`config.mk`:
```
export PLATFORM = asap7
export DESIGN_NAME = tick_timer_arbiter
export DESIGN_NICKNAME = d
export VERILOG_FILES = /design/src/rtl/tick_timer_pkg.sv /design/src/rtl/tick_prescaler.sv /design/src/rtl/tick_timer_arbiter.sv
export SDC_FILE = /design/constraint.sdc
export NUM_CORES = 1
export LEC_CHECK = 0
export BUFFER_PORTS_ARGS = -buffer_cell BUFx2_ASAP7_75t_R
export CAP_MARGIN = 40
export CORE_MARGIN = 1
export CORE_UTILIZATION = 52
export CORNER = BC
export DETAILED_ROUTE_END_ITERATION = 16
export MAX_ROUTING_LAYER = M5
export PLACE_DENSITY = 0.84
export REMOVE_ABC_BUFFERS = 1
export SLEW_MARGIN = 25
export SYNTH_ARGS = -nofsm -noshare
export SYNTH_HDL_FRONTEND = slang
export SYNTH_SLANG_ARGS = --single-unit
export TNS_END_PERCENT = 1
```
`constraint.sdc`:
```
# times in ps, capacitances in fF
create_clock -name clk -period 260 [get_ports clk]
set_input_delay 13 -clock clk [delete_from_list [all_inputs] [get_ports clk]]
set_output_delay 13 -clock clk [all_outputs]
set_load 5 [all_outputs]
```
`src/rtl/tick_timer_pkg.sv`:
```
// Shared definitions for the tick timer arbiter: FSM state encodings and default tick period.
// Latency: none (constants only).
// Backpressure: not applicable.
package tick_timer_pkg;

  // FSM state encodings
  localparam logic [1:0] ST_IDLE = 2'd0;
  localparam logic [1:0] ST_RUN  = 2'd1;
  localparam logic [1:0] ST_DONE = 2'd2;

  // clk cycles per tick in the production build
  localparam int CLOCK_CYCLE_DEFAULT = 50000000;

endpackage

```
`src/rtl/tick_prescaler.sv`:
```
// Clock-cycle divider producing a one-cycle tick every CLOCK_CYCLE enabled cycles.
// Latency: tick on the CLOCK_CYCLE-th enabled cycle after a clear.
// Backpressure: none; en simply freezes the count, clr forces it to zero.
module tick_prescaler #(
  parameter int CLOCK_CYCLE = 4
) (
  input  logic clk,
  input  logic rst,
  input  logic clr,
  input  logic en,
  output logic tick
);

  localparam int CNT_W = $clog2(CLOCK_CYCLE);
  localparam logic [CNT_W-1:0] CNT_MAX = CNT_W'(CLOCK_CYCLE - 1);

  logic [CNT_W-1:0] count;

  assign tick = en && (count == CNT_MAX);

  // count 0..CLOCK_CYCLE-1 while enabled; clear has priority over counting
  always_ff @(posedge clk) begin
    if (rst || clr) begin
      count <= '0;
    end else if (en) begin
      count <= (count == CNT_MAX) ? '0 : count + 1'b1;
    end
  end

endmodule

```
`src/rtl/tick_timer_arbiter.sv`:
```
// One shared tick prescaler, granted round-robin to N_REQ requesters; counts dur ticks then pulses done.
// Latency: grant 1 cycle after req is seen in IDLE; done dur*CLOCK_CYCLE cycles after grant; grant drops next.
// Backpressure: req is a held level; owner is never revoked. TIMER_ABORT_EN adds abort/aborted.
module tick_timer_arbiter
  import tick_timer_pkg::*;
#(
  parameter int N_REQ       = 4,
  parameter int DUR_W       = 8,
  parameter int CLOCK_CYCLE = CLOCK_CYCLE_DEFAULT
) (
  input  logic                   clk,
  input  logic                   rst,
  input  logic [N_REQ-1:0]       req,
  input  logic [N_REQ*DUR_W-1:0] dur,
  output logic [N_REQ-1:0]       grant,
  output logic [N_REQ-1:0]       done,
  output logic                   busy,
  output logic                   tick_o
`ifdef TIMER_ABORT_EN
  ,
  input  logic                   abort,
  output logic                   aborted
`endif
);

  localparam int PTR_W = $clog2(N_REQ);

  logic [1:0]       state;
  logic [PTR_W-1:0] owner;
  logic [PTR_W-1:0] rr_ptr;
  logic [DUR_W-1:0] remaining;
  logic [PTR_W-1:0] pick;
  logic [DUR_W-1:0] pick_dur;
  logic             tick;
  logic             abort_i;

  // First set request at or after the pointer, wrapping; only meaningful when |r.
  function automatic logic [PTR_W-1:0] rr_pick(input logic [N_REQ-1:0] r,
                                               input logic [PTR_W-1:0] p);
    logic [PTR_W-1:0] sel;
    logic             found;
    int               idx;
    sel   = '0;
    found = 1'b0;
    for (int k = 0; k < N_REQ; k++) begin
      idx = (int'(p) + k) % N_REQ;
      if (!found && r[idx]) begin
        sel   = PTR_W'(idx);
        found = 1'b1;
      end
    end
    return sel;
  endfunction

`ifdef TIMER_ABORT_EN
  assign abort_i = abort;
`else
  assign abort_i = 1'b0;
`endif

  // round-robin selection and the candidate's duration, used only in IDLE
  always_comb begin
    pick     = rr_pick(req, rr_ptr);
    pick_dur = dur[int'(pick)*DUR_W +: DUR_W];
  end

  assign busy   = (state != ST_IDLE);
  assign done   = (state == ST_DONE) ? grant : '0;
  assign tick_o = tick;

  // prescaler runs only while timing; it is held at zero otherwise so each grant starts fresh
  tick_prescaler #(
    .CLOCK_CYCLE (CLOCK_CYCLE)
  ) u_prescaler (
    .clk  (clk),
    .rst  (rst),
    .clr  (state != ST_RUN),
    .en   (state == ST_RUN),
    .tick (tick)
  );

  // arbitration and countdown FSM
  always_ff @(posedge clk) begin
    if (rst) begin
      state     <= ST_IDLE;
      grant     <= '0;
      owner     <= '0;
      rr_ptr    <= '0;
      remaining <= '0;
    end else begin
      case (state)
        ST_IDLE: begin
          if (|req) begin
            grant     <= {{(N_REQ-1){1'b0}}, 1'b1} << pick;
            owner     <= pick;
            remaining <= pick_dur;
            state     <= (pick_dur == '0) ? ST_DONE : ST_RUN;
          end
        end
        ST_RUN: begin
          if (abort_i) begin
            state <= ST_DONE;
          end else if (tick) begin
            // remaining is >= 1 here, so the decrement cannot wrap
            remaining <= remaining - 1'b1;
            if (remaining == DUR_W'(1)) begin
              state <= ST_DONE;
            end
          end
        end
        ST_DONE: begin
          state  <= ST_IDLE;
          grant  <= '0;
          // last owner drops to lowest priority
          rr_ptr <= (owner == PTR_W'(N_REQ - 1)) ? '0 : owner + 1'b1;
        end
        default: begin
          state <= ST_IDLE;
          grant <= '0;
        end
      endcase
    end
  end

`ifdef TIMER_ABORT_EN
  // flags a done that was cut short; set on entry to DONE via abort, cleared on leaving DONE
  always_ff @(posedge clk) begin
    if (rst) begin
      aborted <= 1'b0;
    end else if (state == ST_RUN && abort_i) begin
      aborted <= 1'b1;
    end else if (state == ST_DONE) begin
      aborted <= 1'b0;
    end
  end
`endif

endmodule

```
Word level (Yosys, flattened, before mapping):

Cells that the tools add are included.

* add/sub/neg operators: 6
* $lt $le $gt $ge: 4
* eq/ne operators: 9
* shifts and indexed selects: 2
* mux-type cells: 31
* bitwise gates (word level): 4
* reductions and logical operators: 20

Operators with widths (count)
* indexed part select 32 x 6 -> 8 bit: 1
* adder 26 x 1 -> 26 bit, second input constant: 1
* == test 26 bit, second input constant: 1
* two-way mux 26 bit: 1
* two-way mux 2 bit: 9
* two-way mux 8 bit: 2
* case mux 8 bit (2 select lines): 1
* < comparator 3 x 4 -> 1 bit, second input constant: 3
* two-way mux 1 bit: 10
* binary-select mux 1 bit (select 2 bit): 4
* == test 8 x 1 -> 1 bit, second input constant: 1
* zero test 8 bit: 1
* two-way mux 4 bit: 2
* case mux 4 bit (2 select lines): 1
* subtractor 8 x 1 -> 8 bit, second input constant: 1
* inequality test 2 bit, second input constant: 3
* AND reduction 3 bit: 2
* OR reduction 2 bit: 3
* adder 2 x 1 -> 2 bit, second input constant: 2
* adder 2 bit, second input constant: 2
* == test 2 bit, second input constant: 2
* logical AND 1 bit: 4
* case mux 2 bit (2 select lines): 1
* AND reduction 2 bit: 2
* other kinds (11): 16

* register bits: 44
* output and inout port bits: 10
* word-level logic and storage cells: 82

Longest topological paths before layout:

* depth after elaboration: 19
* depth in mapped cells: 9
* mapped depth without buffers: 7

Hierarchy:

A second synthesis with hierarchy kept.

* cell total of the unflattened synthesis: 333
* area total of the unflattened synthesis: 41.116 sq um

By module, submodules not included
* tick_timer_arbiter: times used 1, cells each 190, area each 21.126 sq um, sequential area each 5.249 sq um
* tick_prescaler: times used 1, cells each 143, area each 19.989 sq um, sequential area each 7.582 sq um

Worst setup path before layout:

Ideal clock, no wire load.

* path kind: flip-flop to flip-flop
* start point: reg u_prescaler.count[0]
* end point: reg u_prescaler.count[19]
* library setup time: 15.0 ps
* arrival time: 253.3 ps
* data required time: 245.0 ps
* path slack: -8.3 ps
* stages on the path, launching flop included: 9
* path through: DFFHQNx1 -> OR5x2 -> OR3x2 -> OR5x1 -> BUFx6f -> OR3x1 -> OR2x2 -> XOR2x2 -> AND2x2

* cells in the longest elaborated chain, start to end: 2
* elaborated cells on any way between the ends: 3

RTL lines
* from (decl): RTL line tick_prescaler.sv:17 `logic [CNT_W-1:0] count;`
* from (signal assigned): RTL line tick_prescaler.sv:26 `count <= (count == CNT_MAX) ? '0 : count + 1'b1;`
* adder 26 x 1 -> 26 bit / == test 26 bit (equally long branches): RTL line tick_prescaler.sv:26
* two-way mux 26 bit *: RTL line tick_prescaler.sv:26

Every way passes the cells marked *; elsewhere a longest branch is shown, timed or not.
A chain may end at the register's enable or synchronous reset.

Worst setup path in the final report:

Ends and elaborated chain as after synthesis.

==> summary.md <==
| Metric | Value |
|---|---|
| Kind of critical path | `register to register` |
| First-pass GRT wire length | `1228 um` |
| Sequential share of power | `0.378` |
| Starting Density | `0.5341` |
| Core area | `75.58 sq um` |
| VDD IR max | `5391 uV` |
| Maximum number of pins on one net before global-route repair | `17` |
| Main combinational cell family by area after synthesis | `compound AO/OA/AOI/OAI gates` |
| Vias in the first global route | `2974` |
| Final-stage net count | `409` |
| Diode count | `0` |
| Pint | `0.0005808 W` |
| Util after Layout | `0.6343` |
| Hold path depth | `4` |
| Crit Path Max Fanout | `8` |
| Reg clk slew, reported paths | `32 ps` |
| Clk_skew | `3.570 ps` |
| Vias | `3007` |
| Outcome | `completed` |
| Final Max Slew Viols | `0` |
| Sw Share | `0.3845` |
| Post-synth top area share | `0.3178` |
| Max Freq | `3952 MHz` |
| CP endpoint kind | `register` |
| DIE AREA | `116.9 sq um` |
| Max-slew headroom | `0.7672` |
| Die Y | `10.81 um` |
| IO buf count | `47` |
| DP HPWL | `572.8 um` |
| Total track usage | `0.1056` |
| Warnings from Yosys | `1` |
| Fill cells | `399` |
| Combinational Power Share | `0.492` |
| TritonRoute pass-1 iters | `4` |
| CTS Buffer Depth | `2` |
| Routed WL | `742 um` |
| Routed Antenna Nets | `0` |
| Setup crit start kind | `register` |
| Area growth syn-to-layout | `18.74%` |
| Psw | `0.0003628 W` |
| H-tree depth | `2` |
| GPL Wtd Cong | `0.5788` |
| Synth unique cells | `37` |
| Synthesis-stage register bit count | `44` |
| Critical path data required time | `293 ps` |
| XOR/XNOR Fraction of Synth Area | `0.05200` |
| Period utilization | `0.9733` |
| Post-layout min period | `253.1 ps` |
| Post-Synthesis Cells | `301` |
| Clock power frac | `0.130` |
| Final Hold Vio Count | `0` |
| HP Class | `input pin to register` |
| Critical path arrival | `286 ps` |
| Via density per instance | `6.897` |
| Rows | `32` |
| Reg2Reg Depth | `7` |
| Async set or reset register ratio after synthesis | `0` |
| Post-Synthesis Cell Area | `40.37 sq um` |
| 1st-iter DRT viols | `101` |
| Layout cell share with drive strength beyond 1 | `0.5108` |
| Area contributors post-synth | `DFFHQNx1 (32%), AO211x2 (8.7%), AND3x1 (7.8%)` |
| Adder-cell share of the synthesized area | `0` |
| Number of max-cap violations | `0` |
| Compound-cell area share of the yosys netlist | `0.2965` |
| Setup TNS Final | `0 ps` |
| Measured slew at the worst slew-check pin | `74.49 ps` |
| # DRC | `0` |
| Clk Latency, worst-skew pair | `41 ps` |
| Setup violators final | `0` |
| Seq/Total Area, Yosys | `0.3178` |
| Io pins | `48` |
| Die Wd | `10.81 um` |
| Syn Area/Cell | `0.1341 sq um` |
| Leakage | `30.91 nW` |
| Post-synth top area cell | `DFFHQNx1` |
| Wire length per cell | `1.702 um` |
| Simple-Gate Fraction of Synth Area | `0.2853` |
| CTS tree | `built` |
| CTS Sinks | `44` |
| Cell Pwr Density | `19680 nW/um^2` |
| Root Driver | `BUFx2` |
| Top FF cell, synth | `DFFHQNx1` |
| CTS Buf Count | `5` |
| Congestion Overflow GR | `0` |
| Unrepaired setup endpoints after global routing | `false` |
critical path, cell delays in order, from the launching register on:
cell and delay, ps:
DFFHQNx1 43, OR5x2 42, OR3x2 26, OR5x2 46, OR3x1 28, OR2x2 19, XOR2x2 24, AND2x2 14
cells in the mapped netlist (all sizes together), types with 11 or more instances:
cell    instances
AO211          15
XOR2           11
AND2           19
INV            16
OR3            15
OA211          23
NAND2          21
OA21           12
AO21           12
DFFHQN         44
BUF            16
AND3           36
placed cells by master (no fill, tap or decap), types with 2 or more instances in the layout:
master and n:
AND2x2 18, AND3x1 36, AND4x1 5, AO211x2 15, AO21x1 11, AO22x1 4
AOI21x1 7, BUFx2 53, BUFx3 30, DFFHQNx1 44, INVx1 15, INVx3 3
NAND2x1 20, NOR2x1 7, OA211x2 23, OA21x2 12, OAI21x1 7, OAI22x1 5
OR2x2 5, OR2x4 2, OR3x1 8, OR3x2 3, OR3x4 4, OR4x1 6
OR5x1 2, OR5x2 2, XOR2x2 11
area by class of cell:
class | instances | area (sq um) | share of cell area
multi-input cells | 225 | 25.68 | 0.5356
inverters | 16 | 0.7144 | 0.01490
clock inverters | 3 | 0.2187 | 0.004562
well taps | 64 | 1.866 | 0.03893
flip-flops and latches | 44 | 12.83 | 0.2676
repair buffers | 79 | 6.269 | 0.1308
clock buffers | 5 | 0.3645 | 0.007603
final timing paths:
| check | startpoint | endpoint | slack (ps) |
|---|---|---|---|
| worst max-delay path | u_prescaler.count[0] | u_prescaler.count[19] | 7 |
| worst min-delay path | rst | state[1] | 2 |
| worst max register to register | u_prescaler.count[0] | u_prescaler.count[19] | 7 |
| worst min register to register | u_prescaler.count[4] | u_prescaler.count[4] | 48 |
timing repair:
action | in CTS | in global routing
hold buffers | 2 | 0
endpoints found under the hold margin | 4 | 0
resized for setup | 1 | 5
pin swaps | 0 | 2
setup endpoints to repair | 1 | 8
setup buffers | 3 | 2
registers in the layout, indices dropped and copies added (netlist names):
register and flops:
rr_ptr 2, grant 4, state 2, u_prescaler.count 26, remaining 8, owner 2
layer usage:
layer / GRT usage / wire length, um
M7: - / 0
M6: - / 0
M5: 0.02074 / 25
M4: 0.02139 / 44
M3: 0.1728 / 382
M2: 0.1766 / 289
per-stage QoR:
stage          worst slack [ps]  hold slack, ps  area (sq um)  cells  total power [W]
2_1_floorplan            -16.75           7.734         39.12    285        0.0007409
3_3_place_gp              6.161           27.99         46.60    421        0.0008230
3_5_place_dp              2.717           28.64         46.60    421        0.0008275
4_1_cts                   1.302          0.4115         47.60    434        0.0009418
5_1_grt                  0.1316          0.9868         47.94    436        0.0009743
6_report                  6.941           2.080         47.94    436        0.0009436
power groups by stage:
stage / combinational (W) / sequential, W / clock [W]
final: 0.000464 / 0.000357 / 0.000122
after global placement: 0.000456 / 0.000367 / 0
after detailed placement: 0.000461 / 0.000367 / 0
after floorplan: 0.000370 / 0.000371 / 0
after global routing: 0.000484 / 0.000359 / 0.000131
after CTS: 0.000462 / 0.000357 / 0.000123
kinds of logic (layout without fill, tap and decap cells):
group           count (synthesis)  in the layout
xor+xnor                       13             13
buf+inv                        32            103
compound gates                 89             89
flops                          44             44
simple gates                  123            123
No activity file was read; power rests on OpenSTA's default activity.
